File: src/rtl/dcp_stream_pkg.sv
// Shared stream definitions for the dehaze pipeline: FSM states, beat tag layout,
// default frame geometry and a constant clog2 helper.
package dcp_stream_pkg;

  typedef enum logic [1:0] {
    ST_IDLE   = 2'd0,
    ST_ACTIVE = 2'd1,
    ST_FLUSH  = 2'd2
  } dcp_state_t;

  // Tag bits sit directly above TDATA in each buffered entry: {eof, eol, sof, data}
  localparam int unsigned TAG_SOF = 0;
  localparam int unsigned TAG_EOL = 1;
  localparam int unsigned TAG_EOF = 2;
  localparam int unsigned TAG_W   = 3;

  localparam int unsigned DEF_IMG_WIDTH  = 512;
  localparam int unsigned DEF_IMG_HEIGHT = 512;

  function automatic int unsigned clog2(input int unsigned v);
    int unsigned r;
    r = 0;
    for (int unsigned i = 0; i < 32; i++) begin
      if ((64'd1 << i) < 64'(v)) r = i + 1;
    end
    return r;
  endfunction

endpackage

File: src/rtl/axis_sync_fifo.sv
// First-word-fall-through synchronous FIFO: head entry is visible on rd_data
// whenever empty is low; a write into an empty FIFO appears one cycle later.
module axis_sync_fifo
  import dcp_stream_pkg::*;
#(
  parameter int unsigned DEPTH = 16,
  parameter int unsigned WIDTH = 35
) (
  input  logic                   clk,
  input  logic                   rst_n,
  input  logic                   wr_en,
  input  logic [WIDTH-1:0]       wr_data,
  input  logic                   rd_en,
  output logic [WIDTH-1:0]       rd_data,
  output logic                   full,
  output logic                   empty,
  output logic [clog2(DEPTH):0]  count
);

  localparam int unsigned AW = clog2(DEPTH);
  localparam int unsigned CW = AW + 1;

  logic [WIDTH-1:0] mem [DEPTH];
  logic [AW-1:0]    wr_ptr;
  logic [AW-1:0]    rd_ptr;
  logic             do_wr;
  logic             do_rd;

  assign full  = (count == CW'(DEPTH));
  assign empty = (count == '0);

  // A write while full is only allowed when the head leaves in the same cycle
  assign do_rd = rd_en & ~empty;
  assign do_wr = wr_en & (~full | do_rd);

  always_ff @(posedge clk) begin
    if (do_wr) mem[wr_ptr] <= wr_data;
  end

  always_ff @(posedge clk or negedge rst_n) begin
    if (!rst_n) begin
      wr_ptr <= '0;
      rd_ptr <= '0;
      count  <= '0;
    end else begin
      if (do_wr) wr_ptr <= wr_ptr + AW'(1);
      if (do_rd) rd_ptr <= rd_ptr + AW'(1);
      case ({do_wr, do_rd})
        2'b10:   count <= count + CW'(1);
        2'b01:   count <= count - CW'(1);
        default: count <= count;
      endcase
    end
  end

  assign rd_data = mem[rd_ptr];

endmodule

File: src/rtl/axis_frame_packer.sv
// Re-frames the free-running dehaze pixel stream into AXI4-Stream video frames.
// Build option DCP_LINE_TLAST_EN: TLAST marks every line end instead of frame end only.
module axis_frame_packer
  import dcp_stream_pkg::*;
#(
  parameter int unsigned IMG_WIDTH  = DEF_IMG_WIDTH,
  parameter int unsigned IMG_HEIGHT = DEF_IMG_HEIGHT,
  parameter int unsigned FIFO_DEPTH = 16,
  parameter int unsigned DATA_W     = 32
) (
  input  logic                        ACLK,
  input  logic                        ARESETn,
  input  logic                        enable,
  input  logic [DATA_W-1:0]           S_AXIS_TDATA,
  input  logic                        S_AXIS_TVALID,
  output logic                        S_AXIS_TREADY,
  output logic [DATA_W-1:0]           M_AXIS_TDATA,
  output logic                        M_AXIS_TVALID,
  output logic                        M_AXIS_TLAST,
  output logic                        M_AXIS_TUSER,
  input  logic                        M_AXIS_TREADY,
  output logic                        frame_done,
  output logic                        overflow,
  output logic                        busy,
  output logic [clog2(FIFO_DEPTH):0]  fill_level
);

  localparam int unsigned CW = clog2(IMG_WIDTH);
  localparam int unsigned RW = (IMG_HEIGHT > 1) ? clog2(IMG_HEIGHT) : 1;
  localparam int unsigned EW = DATA_W + TAG_W;

  localparam logic [CW-1:0] COL_LAST = CW'(IMG_WIDTH - 1);
  localparam logic [RW-1:0] ROW_LAST = RW'(IMG_HEIGHT - 1);

  dcp_state_t state, state_nxt;

  logic [CW-1:0] col;
  logic [RW-1:0] row;
  logic          accept;
  logic          sof, eol, eof;
  logic [EW-1:0] wr_entry;
  logic [EW-1:0] head;
  logic          fifo_full;
  logic          fifo_empty;
  logic          pop;

  assign sof = (col == '0) && (row == '0);
  assign eol = (col == COL_LAST);
  assign eof = eol && (row == ROW_LAST);

  always_comb begin
    wr_entry                 = '0;
    wr_entry[DATA_W-1:0]     = S_AXIS_TDATA;
    wr_entry[DATA_W+TAG_SOF] = sof;
    wr_entry[DATA_W+TAG_EOL] = eol;
    wr_entry[DATA_W+TAG_EOF] = eof;
  end

  assign pop = ~fifo_empty & M_AXIS_TREADY;

  axis_sync_fifo #(
    .DEPTH (FIFO_DEPTH),
    .WIDTH (EW)
  ) u_fifo (
    .clk     (ACLK),
    .rst_n   (ARESETn),
    .wr_en   (accept),
    .wr_data (wr_entry),
    .rd_en   (pop),
    .rd_data (head),
    .full    (fifo_full),
    .empty   (fifo_empty),
    .count   (fill_level)
  );

  always_ff @(posedge ACLK or negedge ARESETn) begin
    if (!ARESETn) state <= ST_IDLE;
    else          state <= state_nxt;
  end

  always_comb begin
    state_nxt = state;
    case (state)
      ST_IDLE:   if (accept) state_nxt = ST_ACTIVE;
      ST_ACTIVE: if (accept && eof && !enable) state_nxt = ST_FLUSH;
      ST_FLUSH:  if (fifo_empty) state_nxt = ST_IDLE;
      default:   state_nxt = ST_IDLE;
    endcase
  end

  always_comb begin
    accept = S_AXIS_TVALID & (((state == ST_IDLE) & enable) | (state == ST_ACTIVE));
    busy   = (state != ST_IDLE);
  end

  // Counters advance even when the FIFO drops the beat so framing stays pixel-aligned
  always_ff @(posedge ACLK or negedge ARESETn) begin
    if (!ARESETn) begin
      col <= '0;
      row <= '0;
    end else if (accept) begin
      if (eol) begin
        col <= '0;
        row <= (row == ROW_LAST) ? '0 : row + RW'(1);
      end else begin
        col <= col + CW'(1);
      end
    end
  end

  always_ff @(posedge ACLK or negedge ARESETn) begin
    if (!ARESETn) begin
      overflow   <= 1'b0;
      frame_done <= 1'b0;
    end else begin
      if (accept && fifo_full && !pop) overflow <= 1'b1;
      frame_done <= pop & head[DATA_W+TAG_EOF];
    end
  end

  assign S_AXIS_TREADY = ~fifo_full;
  assign M_AXIS_TVALID = ~fifo_empty;
  assign M_AXIS_TDATA  = fifo_empty ? '0 : head[DATA_W-1:0];
  assign M_AXIS_TUSER  = ~fifo_empty & head[DATA_W+TAG_SOF];
`ifdef DCP_LINE_TLAST_EN
  assign M_AXIS_TLAST  = ~fifo_empty & head[DATA_W+TAG_EOL];
`else
  assign M_AXIS_TLAST  = ~fifo_empty & head[DATA_W+TAG_EOF];
  logic unused_eol_tag;
  assign unused_eol_tag = head[DATA_W+TAG_EOL];
`endif

endmodule

File: config.mk
export PLATFORM = asap7
export DESIGN_NAME = axis_frame_packer
export DESIGN_NICKNAME = d
export VERILOG_FILES = /design/src/rtl/dcp_stream_pkg.sv /design/src/rtl/axis_sync_fifo.sv /design/src/rtl/axis_frame_packer.sv
export SDC_FILE = /design/constraint.sdc
export NUM_CORES = 1
export LEC_CHECK = 0
export BUFFER_PORTS_ARGS = -buffer_cell BUFx2_ASAP7_75t_R
export CAP_MARGIN = 20
export CORE_MARGIN = 2
export CORE_UTILIZATION = 50
export CORNER = TC
export CTS_BUF_LIST = BUFx16f_ASAP7_75t_R
export CTS_CLUSTER_DIAMETER = 5
export DETAILED_ROUTE_END_ITERATION = 6
export MAX_ROUTING_LAYER = M5
export PLACE_DENSITY = 0.74
export REMOVE_ABC_BUFFERS = 1
export SYNTH_ARGS = -nofsm -noshare
export SYNTH_HDL_FRONTEND = slang
export SYNTH_SLANG_ARGS = --single-unit
File: constraint.sdc
# times in ps, capacitances in fF
create_clock -name ACLK -period 450 [get_ports ACLK]
set_input_delay 90 -clock ACLK [delete_from_list [all_inputs] [get_ports ACLK]]
set_output_delay 90 -clock ACLK [all_outputs]
set_load 1 [all_outputs]
==> results of run 1 <==
timing repair:
item,4_1_cts,5_1_grt
hold buffers,0,0
gates cloned,8,15
resized for setup,82,54
setup endpoints to repair,34,34
pin swaps,4,22
hold endpoints to repair,0,0
setup buffers,4,6
power by group:
group / switching [uW] / internal [uW]
combinational: 1860 / 2430
clock: 816 / 1430
sequential: 545 / 2910
worst max-delay path: stages (launching register included):
cell and delay (ps):
DFFASRHQNx1 58, BUFx6f 26, BUFx12f 24, INVx13 16, BUFx12f 29, AO21x1 24
OAI21x1 10, OA21x2 30, AO32x1 30, BUFx2 22
kinds of logic after synthesis:
kind of cell	after synthesis	synth area share
compound gates	1033	0.264
simple gates	945	0.211
flops	579	0.435
buf+inv	415	0.0788
xor+xnor	24	0.00975
fa+ha+maj	2	0.00103
other cells	1	0.000111
layout make-up:
cell class	count	area, sq um	share of cell area
well taps	258	7.52	0.0170
inverters	148	6.72	0.0152
clock inverters	56	7.55	0.0171
flip-flops and latches	579	172	0.388
clock buffers	90	28.9	0.0652
tie cells	35	1.53	0.00346
multi-input cells	2005	194	0.438
repair buffers	190	24.8	0.0561
flip-flops by register name, indices dropped and copies added (netlist names):
register	flops
col	9
frame_done	1
overflow	1
row	9
state	2
u_fifo.count	5
u_fifo.mem	544
u_fifo.rd_ptr	4
u_fifo.wr_ptr	4
stage by stage:
| stage | TNS [ps] | std cells |
|---|---|---|
| 2_1_floorplan | -103050 | 2766 |
| 3_3_place_gp | 0 | 3182 |
| 3_5_place_dp | 0 | 3182 |
| 4_1_cts | -566 | 3340 |
| 5_1_grt | -686 | 3361 |
| 6_report | -212 | 3361 |
cells in the mapped netlist (9+ instances only):
cell type,number
OR4x1,17
BUFx3,37
OA21x2,335
NOR2x1,247
AO21x2,55
AOI22x1,33
XOR2x2,14
OAI21x1,52
AND2x2,215
AO21x1,408
BUFx6f,30
AO32x1,34
DFFASRHQNx1,35
NAND2x1,384
OR3x1,47
BUFx2,174
XNOR2x2,10
INVx1,148
DFFHQNx1,544
OA211x2,107
BUFx4f,15
BUFx12f,9
layer usage:
metal | vias to the layer above | part of all wire
M1 | 10100 | -
M2 | 14800 | 0.37
M3 | 1421 | 0.51
M4 | 175 | 0.093
M5 | 0 | 0.023
M6 | 0 | 0
M7 | - | 0
how the worst max path moves through the flow:
stage                        end  slack, ps  cells after the start
2_1_floorplan       M_AXIS_TLAST      -2221                      5
3_3_place_gp   u_fifo.mem[5][22]         34                      8
3_5_place_dp     u_fifo.count[3]         28                     12
4_1_cts             M_AXIS_TLAST        -23                      8
5_1_grt          M_AXIS_TDATA[3]        -28                      9
6_report        M_AXIS_TDATA[29]        -13                      9
==> results.yml, run 1 <==
outcome:
  status: "finished, violations left"
  violations: "negative setup slack"
min_path:
  hold_depth: 3
  min_from: "S_AXIS_TVALID"
  hold_path_class: "in2reg"
  min_to: "state[0]"
timing:
  timing.hold.ws_ps: 32.6
  maxSlewViolCount: 0
  rsz0062_at_grt: "yes"
  fmax_ghz: 2.16
  fin_ws_ps: -12.7
  fin_crit_sh: 1.03
  finalHoldViolCount: 0
  slew_headroom: 0.418
  timing.final.crit_period_ps: 463
  worst_pin_slew_ps: 186
  skew_ps: 8.90
  setup_violations: 33
drt:
  wl_m4_um: 792
  vias_per_cell: 7.88
  post_drt_wl_per_cell_um: 2.54
  wl_m2_um: 3200
  routed-wl-m3_um: 4350
  vias: 26500
  antenna_left: 0
  wl_um: 8550
  dr.pass1.iters: 4
  drtIter0Drc: 604
  drc: 0
setup_path:
  r2r_end: "u_fifo.mem[5][22]"
  reg2reg_depth: 8
  crit_path_start: "u_fifo.rd_ptr[0]"
  endpoint_kind: "output pin"
  r2r-start: "u_fifo.count[2]"
  critPathKind: "reg2out"
  cp.arrival_ps: 373
  cp.required_ps: 360
  crit_fanout: 24
  start_kind: "flop"
  r2r_slack_ps: 25
floorplanning:
  core_sq_um: 779
  ioPinCount: 81
  start_util: 0.507
  fp.dieW_um: 32.1
  die-height_um: 32.1
  rows: 103
  die_area_sq_mm: 0.00103
synthesis:
  syn-instance-count: 2999
  ys_types: 38
  synth_area_leaders: "DFFHQNx1 (40%), AO21x1 (9.0%), OA21x2 (8.7%), NAND2x1 (8.5%), NOR2x1 (5.5%)"
  ys_ff_latch: 579
  netlist_area_sq_um: 395
  netlist.area_leader.share: 0.402
  ys_warn_count: 1
  synthArstFlopShare: 0.0604
  synthFlopType: "DFFHQNx1"
  avgSynthCellArea_sq_um: 0.132
  yosysTopAreaCell: "DFFHQNx1"
  yosysSeqAreaShare: 0.435
cells_and_area:
  diodes: 0
  final_core_util: 0.568
  area.growth.synth_to_final_pct: 12.1
  fillCellCount: 3691
  final_cell_mix: "DFFHQNx1 (544), AO21x1 (408), NAND2x1 (384), OA21x2 (335), NOR2x1 (246)"
  drive_gt1_frac: 0.348
  layout_commonest_cell: "DFFHQNx1"
  fin_area_sq_um: 443
  final_nets: 3076
global_route:
  grt.total_usage: 0.122
  globalRoutem4Util: 0.0188
  grt_pass1_vias: 24500
  grt_pass1_wl_um: 12800
  grt.overflow.total: 0
  busiest_layer: "M2"
  grt_max_degree: 69
  use_m2: 0.210
  grt_use_m3: 0.204
flow_run:
  maxCapViolations: 0
pwr:
  leakage_uw: 0.388
  cellPowerDensity_mw_per_mm2: 22600
  ir_worst_vdd_mv: 7.61
  finalPower_uw: 9990
cts:
  cts_sinks: 579
  clk_pin_slew_worst_paths_ps: 10
  cts_tree: "done"
  clock_latency_ps: 84
  clock_path_buffers: 3
  htreeDepth: 3
  cts_made_buffers: 78
  clock-root-buffer: "BUFx16f"
placement:
  place.port_buffers: 80
  dpl.hpwl_um: 4800
  dp_slack_ps: 27.6
  placed_area_sq_um: 395
  gp_congestion: 0.606
Note: power is estimated with default switching activity, not from simulation.
==> inputs of run 2 (changes only) <==
--- a/config.mk
+++ b/config.mk
@@ -15,7 +15,6 @@
 export DETAILED_ROUTE_END_ITERATION = 6
 export MAX_ROUTING_LAYER = M5
 export PLACE_DENSITY = 0.74
-export REMOVE_ABC_BUFFERS = 1
 export SYNTH_ARGS = -nofsm -noshare
 export SYNTH_HDL_FRONTEND = slang
 export SYNTH_SLANG_ARGS = --single-unit
==> constraint.sdc (replaced) <==
# times in ps, capacitances in fF
create_clock -name ACLK -period 555 [get_ports ACLK]
set_input_delay 111 -clock ACLK [delete_from_list [all_inputs] [get_ports ACLK]]
set_output_delay 111 -clock ACLK [all_outputs]
set_load 10 [all_outputs]
==> run 2 against run 1 <==
Effect of this change: the flow still finishes with violations (negative setup slack); count of clock-buffer cells in the layout decreased by 12; worst hold slack better by 22 ps; wire length is 2.7% lower; critical path type unchanged; critical endpoint is now M_AXIS_TDATA[15]; largest power group unchanged.
==> results.yml, run 2 (same netlist as run 1, synthesis figures left out) <==
global_route:
  grt_pass1_vias: 23700
  grt_max_degree: 167
  grt_pass1_wl_um: 12800
  grt.total_usage: 0.123
  grt.overflow.total: 0
drt:
  drc: 0
  wl_m2_um: 3220
  wl_um: 8320
  drtIter0Drc: 658
  vias_per_cell: 7.87
  antenna_left: 0
  post_drt_wl_per_cell_um: 2.53
  vias: 25900
  dr.pass1.iters: 7
  routed-wl-m3_um: 4040
  wl_m4_um: 842
timing:
  worst_pin_slew_ps: 268
  fin_crit_sh: 1.05
  setup_violations: 10
  fmax_ghz: 1.71
  skew_ps: 9.00
  timing.final.crit_period_ps: 584
  rsz0062_at_grt: "yes"
  maxSlewViolCount: 0
  fin_ws_ps: -28.6
  fin_tns_setup_ps: -174
  finalHoldViolCount: 0
  slew_headroom: 0.164
cells_and_area:
  final_cells: 3290
  diodes: 0
  largest-register: "u_fifo.mem"
  final_nets: 3018
  top_regs: "u_fifo.mem (544), col (9), row (9)"
  area.growth.synth_to_final_pct: 7.65
  drive_gt1_frac: 0.334
  largest_register_ffs: 544
  final_cell_mix: "DFFHQNx1 (544), AO21x1 (408), NAND2x1 (384), OA21x2 (335), NOR2x1 (246)"
  final_core_util: 0.545
  layout_commonest_cell: "DFFHQNx1"
cts:
  clock_path_buffers: 3
  cts_tree: "done"
  clk_pin_slew_worst_paths_ps: 12
  cts_sinks: 579
  clock-root-buffer: "BUFx16f"
  cts_made_buffers: 71
  clock_latency_ps: 84
  htreeDepth: 3
setup_path:
  cp_num_buf_inv: 3
  endpoint_kind: "output pin"
  cp.required_ps: 444
  cp.arrival_ps: 473
  crit_family: "compound AO/OA/AOI/OAI gates"
  cpMaxStageDelayCell: "DFFASRHQNx1"
  crit_top_cell: "BUFx6f"
  critPathKind: "reg2out"
  crit_chain: "BUFx6f, BUFx24, AND2x4, AO21x1, AOI22x1, OA21x2, AO32x1, BUFx6f"
  start_kind: "flop"
  crit_path_max_incr_delay_ps: 59
  crit_fanout: 166
min_path:
  hold_path_class: "in2reg"
placement:
  dp_slack_ps: 85.9
  gp_congestion: 0.598
  placed_cells: 3163
  place.port_buffers: 80
  dpl.hpwl_um: 4850
floorplanning:
  die_area_sq_mm: 0.00103
  rows: 103
  die-height_um: 32.1
  ioPinCount: 81
  core_sq_um: 779
  fp.dieW_um: 32.1
  start_util: 0.507
outcome:
  status: "finished, violations left"
  violations: "negative setup slack"
pwr:
  leakage_uw: 0.361
  cellPowerDensity_mw_per_mm2: 18800
  ir_worst_vdd_mv: 8.09
flow_run:
  maxCapViolations: 0
-- run 2: timing repair --
item / 4_1_cts / 5_1_grt
resized for setup: 1 / 50
endpoints found under the setup margin: 14 / 14
hold buffers: 0 / 0
pin swaps: 0 / 21
setup buffers: 1 / 0
-- run 2: path summary, 6_finish.rpt --
check                                        start                 end  slack, ps  cells after the start
worst max-delay path              u_fifo.rd_ptr[0]    M_AXIS_TDATA[15]        -29                      8
max in group asynchronous                  ARESETn    u_fifo.wr_ptr[2]        462                      1
worst min-delay path                 S_AXIS_TVALID            state[0]         55                      3
worst max register to register     u_fifo.count[2]     u_fifo.count[3]        116                     11
worst min register to register  u_fifo.mem[14][26]  u_fifo.mem[14][26]         64                      2
min in group asynchronous                  ARESETn     u_fifo.count[1]         56                      1
-- run 2: layer usage --
metal | part of all wire | up-vias | global-route usage
M1 | - | 9946 | -
M2 | 0.39 | 14400 | 0.223
M3 | 0.49 | 1370 | 0.193
M4 | 0.10 | 175 | 0.0238
M5 | 0.026 | 0 | 0.0192
M6 | 0 | 0 | -
M7 | 0 | - | -
-- run 2: stage by stage --
step	power (uW)	area [sq um]	hold slack, ps
after floorplan	5950	396	62.8
after CTS	7940	423	43.6
final	8000	425	54.6
after global placement	6280	392	64.2
after global routing	8240	425	46.3
after detailed placement	6320	392	64.2
-- run 2: cell type report --
class	count	area (sq um)
Tie cell	35	1.53
Fill cell	3740	354
Multi-Input combinational cell	2004	193
Inverter	148	6.56
Sequential cell	579	172
Clock buffer	78	25.0
Tap cell	258	7.52
Timing Repair Buffer	140	13.4
Clock inverter	48	5.73
-- run 2: worst reg2reg max path, stage by stage, from the launching register on --
cell and delay (ps):
DFFASRHQNx1 73, AND5x1 65, OR2x2 43, OR2x2 34, INVx1 21, FAx1 36, INVx1 24, FAx1 35
INVx1 15, OR3x1 28, OA21x2 19, XNOR2x2 28
-- run 2: report_power, final --
| group | total, uW | switching, uW | leakage [uW] | internal (uW) |
|---|---|---|---|---|
| Clock | 1620 | 615 | 0.0450 | 1000 |
| Combinational | 3580 | 1770 | 0.185 | 1810 |
| Sequential | 2800 | 447 | 0.130 | 2360 |
| Total | 8000 | 2830 | 0.361 | 5170 |
==> inputs of run 3 (changes only) <==
--- a/config.mk
+++ b/config.mk
@@ -7,14 +7,16 @@
 export LEC_CHECK = 0
 export BUFFER_PORTS_ARGS = -buffer_cell BUFx2_ASAP7_75t_R
 export CAP_MARGIN = 20
+export CELL_PAD_IN_SITES_DETAIL_PLACEMENT = 1
+export CELL_PAD_IN_SITES_GLOBAL_PLACEMENT = 2
 export CORE_MARGIN = 2
-export CORE_UTILIZATION = 50
+export CORE_UTILIZATION = 46
 export CORNER = TC
 export CTS_BUF_LIST = BUFx16f_ASAP7_75t_R
 export CTS_CLUSTER_DIAMETER = 5
 export DETAILED_ROUTE_END_ITERATION = 6
 export MAX_ROUTING_LAYER = M5
-export PLACE_DENSITY = 0.74
+export PLACE_DENSITY = 0.94
 export SYNTH_ARGS = -nofsm -noshare
 export SYNTH_HDL_FRONTEND = slang
 export SYNTH_SLANG_ARGS = --single-unit
==> run 3 against run 2 <==
Effect of this change: sequential share of layout area fell by 0.43 points; die area rose by 7.6%; sequential power about the same; worst setup slack gained 10 ps; combinational power hardly changed; flip-flop and latch count is the same; clock skew grew 0.27 ps; the run still ends with negative setup slack unresolved; count of clock-buffer cells in the layout rose by 8; register-to-register slack barely moved.
==> results.yml, run 3 (same netlist as run 1, synthesis figures left out) <==
setup_path:
  cp.arrival_ps: 463
  critPathKind: "reg2out"
  crit_chain: "BUFx6f, BUFx12f, AND2x2, AO21x1, OAI21x1, OA21x2, AO32x1, BUFx2"
  endpoint_kind: "output pin"
  r2r-start: "u_fifo.count[2]"
  start_kind: "flop"
  crit_path_max_incr_delay_ps: 72
  cp.required_ps: 444
  r2r_end: "u_fifo.count[3]"
  r2r_slack_ps: 115
  crit_fanout: 90
  cpMaxStageDelayCell: "DFFASRHQNx1"
  reg2reg_depth: 11
cells_and_area:
  largest_register_ffs: 544
  final_core_util: 0.509
  final_cell_mix: "DFFHQNx1 (544), AO21x1 (408), NAND2x1 (384), OA21x2 (335), NOR2x1 (247)"
  layout_commonest_cell: "DFFHQNx1"
  largest-register: "u_fifo.mem"
  fin_area_sq_um: 430
  top_regs: "u_fifo.mem (544), col (9), row (9)"
  diodes: 0
  drive_gt1_frac: 0.341
  final_nets: 3039
  area.growth.synth_to_final_pct: 8.79
placement:
  placed_area_sq_um: 392
  gp_congestion: 0.593
  dpl.hpwl_um: 5370
  place.port_buffers: 80
drt:
  drtIter0Drc: 583
  wl_um: 9030
  post_drt_wl_per_cell_um: 2.71
  dr.pass1.iters: 4
  drc: 0
  vias_per_cell: 7.92
  antenna_left: 0
  vias: 26400
timing:
  slew_headroom: 0.362
  fmax_ghz: 1.74
  worst_pin_slew_ps: 204
  skew_ps: 9.27
  fin_ws_ps: -18.7
  maxSlewViolCount: 0
  finalHoldViolCount: 0
  setup_violations: 9
  fin_crit_sh: 1.03
  timing.final.crit_period_ps: 574
global_route:
  grt.total_usage: 0.124
  grt_pass1_wl_um: 13900
  grt.overflow.total: 0
  grt_max_degree: 91
  grt_pass1_vias: 25600
floorplanning:
  core_sq_um: 844
  rows: 107
  die-height_um: 33.3
  ioPinCount: 81
  fp.dieW_um: 33.3
  start_util: 0.468
  die_area_sq_mm: 0.00111
cts:
  cts_sinks: 579
  clock_latency_ps: 84
  clk_pin_slew_worst_paths_ps: 10
  cts_made_buffers: 82
  clock_path_buffers: 3
  clock-root-buffer: "BUFx16f"
  cts_tree: "done"
  cts_hold_buf: 0
  htreeDepth: 3
min_path:
  hold_depth: 3
  hold_path_class: "in2reg"
  min_from: "S_AXIS_TVALID"
  min_to: "state[0]"
pwr:
  cellPowerDensity_mw_per_mm2: 19000
  leakage_uw: 0.366
  finalPower_uw: 8170
  ir_worst_vdd_mv: 6.49
outcome:
  status: "finished, violations left"
  violations: "negative setup slack"
flow_run:
  maxCapViolations: 0
run 3: changes by cell type in the layout (fill, tap and decap cells not counted), moves of 2 or more:
cell	delta
INVx3	+8
AND2x2	+10
INVx8	+2
INVx2	+3
CKINVDCx5p33	+4
AND2x4	-10
BUFx12f	+3
BUFx16f	+8
BUFx2	+10
BUFx6f	-5
INVx5	+2
INVx6	-2
run 3: area by class of cell:
cell class,count,area (sq um)
sequential,579,172
tap,268,7.81
clock buffer,86,27.6
tie,35,1.53
multi-input combinational,2004,193
fill,5280,414
inverter,148,6.58
clock inverter,62,7.25
timing repair buffer,150,14.2
run 3: what timing repair did:
action                                  4_1_cts  5_1_grt
endpoints found under the setup margin       19       24
pin swaps                                     0       11
hold endpoints to repair                      0        0
cloned                                        0        1
setup buffers                                 2        8
gates resized for setup                       2       27
run 3: worst max-delay path: cells and delay by family (launching register included):
| family | cells | cell delay [ps] |
|---|---|---|
| AND/OR/NAND/NOR | 1 | 56 |
| buffers and inverters | 3 | 97 |
| AO/OA/AOI/OAI | 4 | 98 |
| flip-flops | 1 | 71 |
run 3: per-layer routing:
metal  vias up  GRT usage  wire length, um
M1        9999          -                -
M2       15100      0.220             3530
M3        1135      0.205             4610
M4         164     0.0194              714
M5           0     0.0170              177
M6           0          -                0
M7           -          -                0
run 3: worst max path at each step:
stage,depth (start not counted),end,slack [ps],startpoint
finish,8,M_AXIS_TDATA[18],-19,u_fifo.rd_ptr[0]
global route,8,M_AXIS_TDATA[17],-35,u_fifo.rd_ptr[0]
CTS,8,M_AXIS_TDATA[19],0.7,u_fifo.rd_ptr[0]
detailed placement,5,M_AXIS_TDATA[18],75,u_fifo.rd_ptr[1]
global placement,5,M_AXIS_TDATA[18],85,u_fifo.rd_ptr[1]
floorplan,7,M_AXIS_TDATA[17],147,u_fifo.rd_ptr[0]
run 3: metrics by stage:
step | setup slack, ps | std cells | TNS (ps) | hold WS [ps]
2_1_floorplan | 147 | 3033 | 0 | 62.8
3_3_place_gp | 84.6 | 3173 | 0 | 64.2
3_5_place_dp | 74.6 | 3173 | 0 | 64.2
4_1_cts | 0.679 | 3323 | 0 | 44.3
5_1_grt | -34.7 | 3332 | -312 | 53.2
6_report | -18.7 | 3332 | -98.4 | 55.6
run 3: where the power goes:
| part | leakage (uW) | internal [uW] | switching (uW) |
|---|---|---|---|
| clock | 0.0503 | 1110 | 661 |
| sequential | 0.130 | 2360 | 453 |
| combinational | 0.185 | 1790 | 1800 |
| total | 0.366 | 5260 | 2910 |
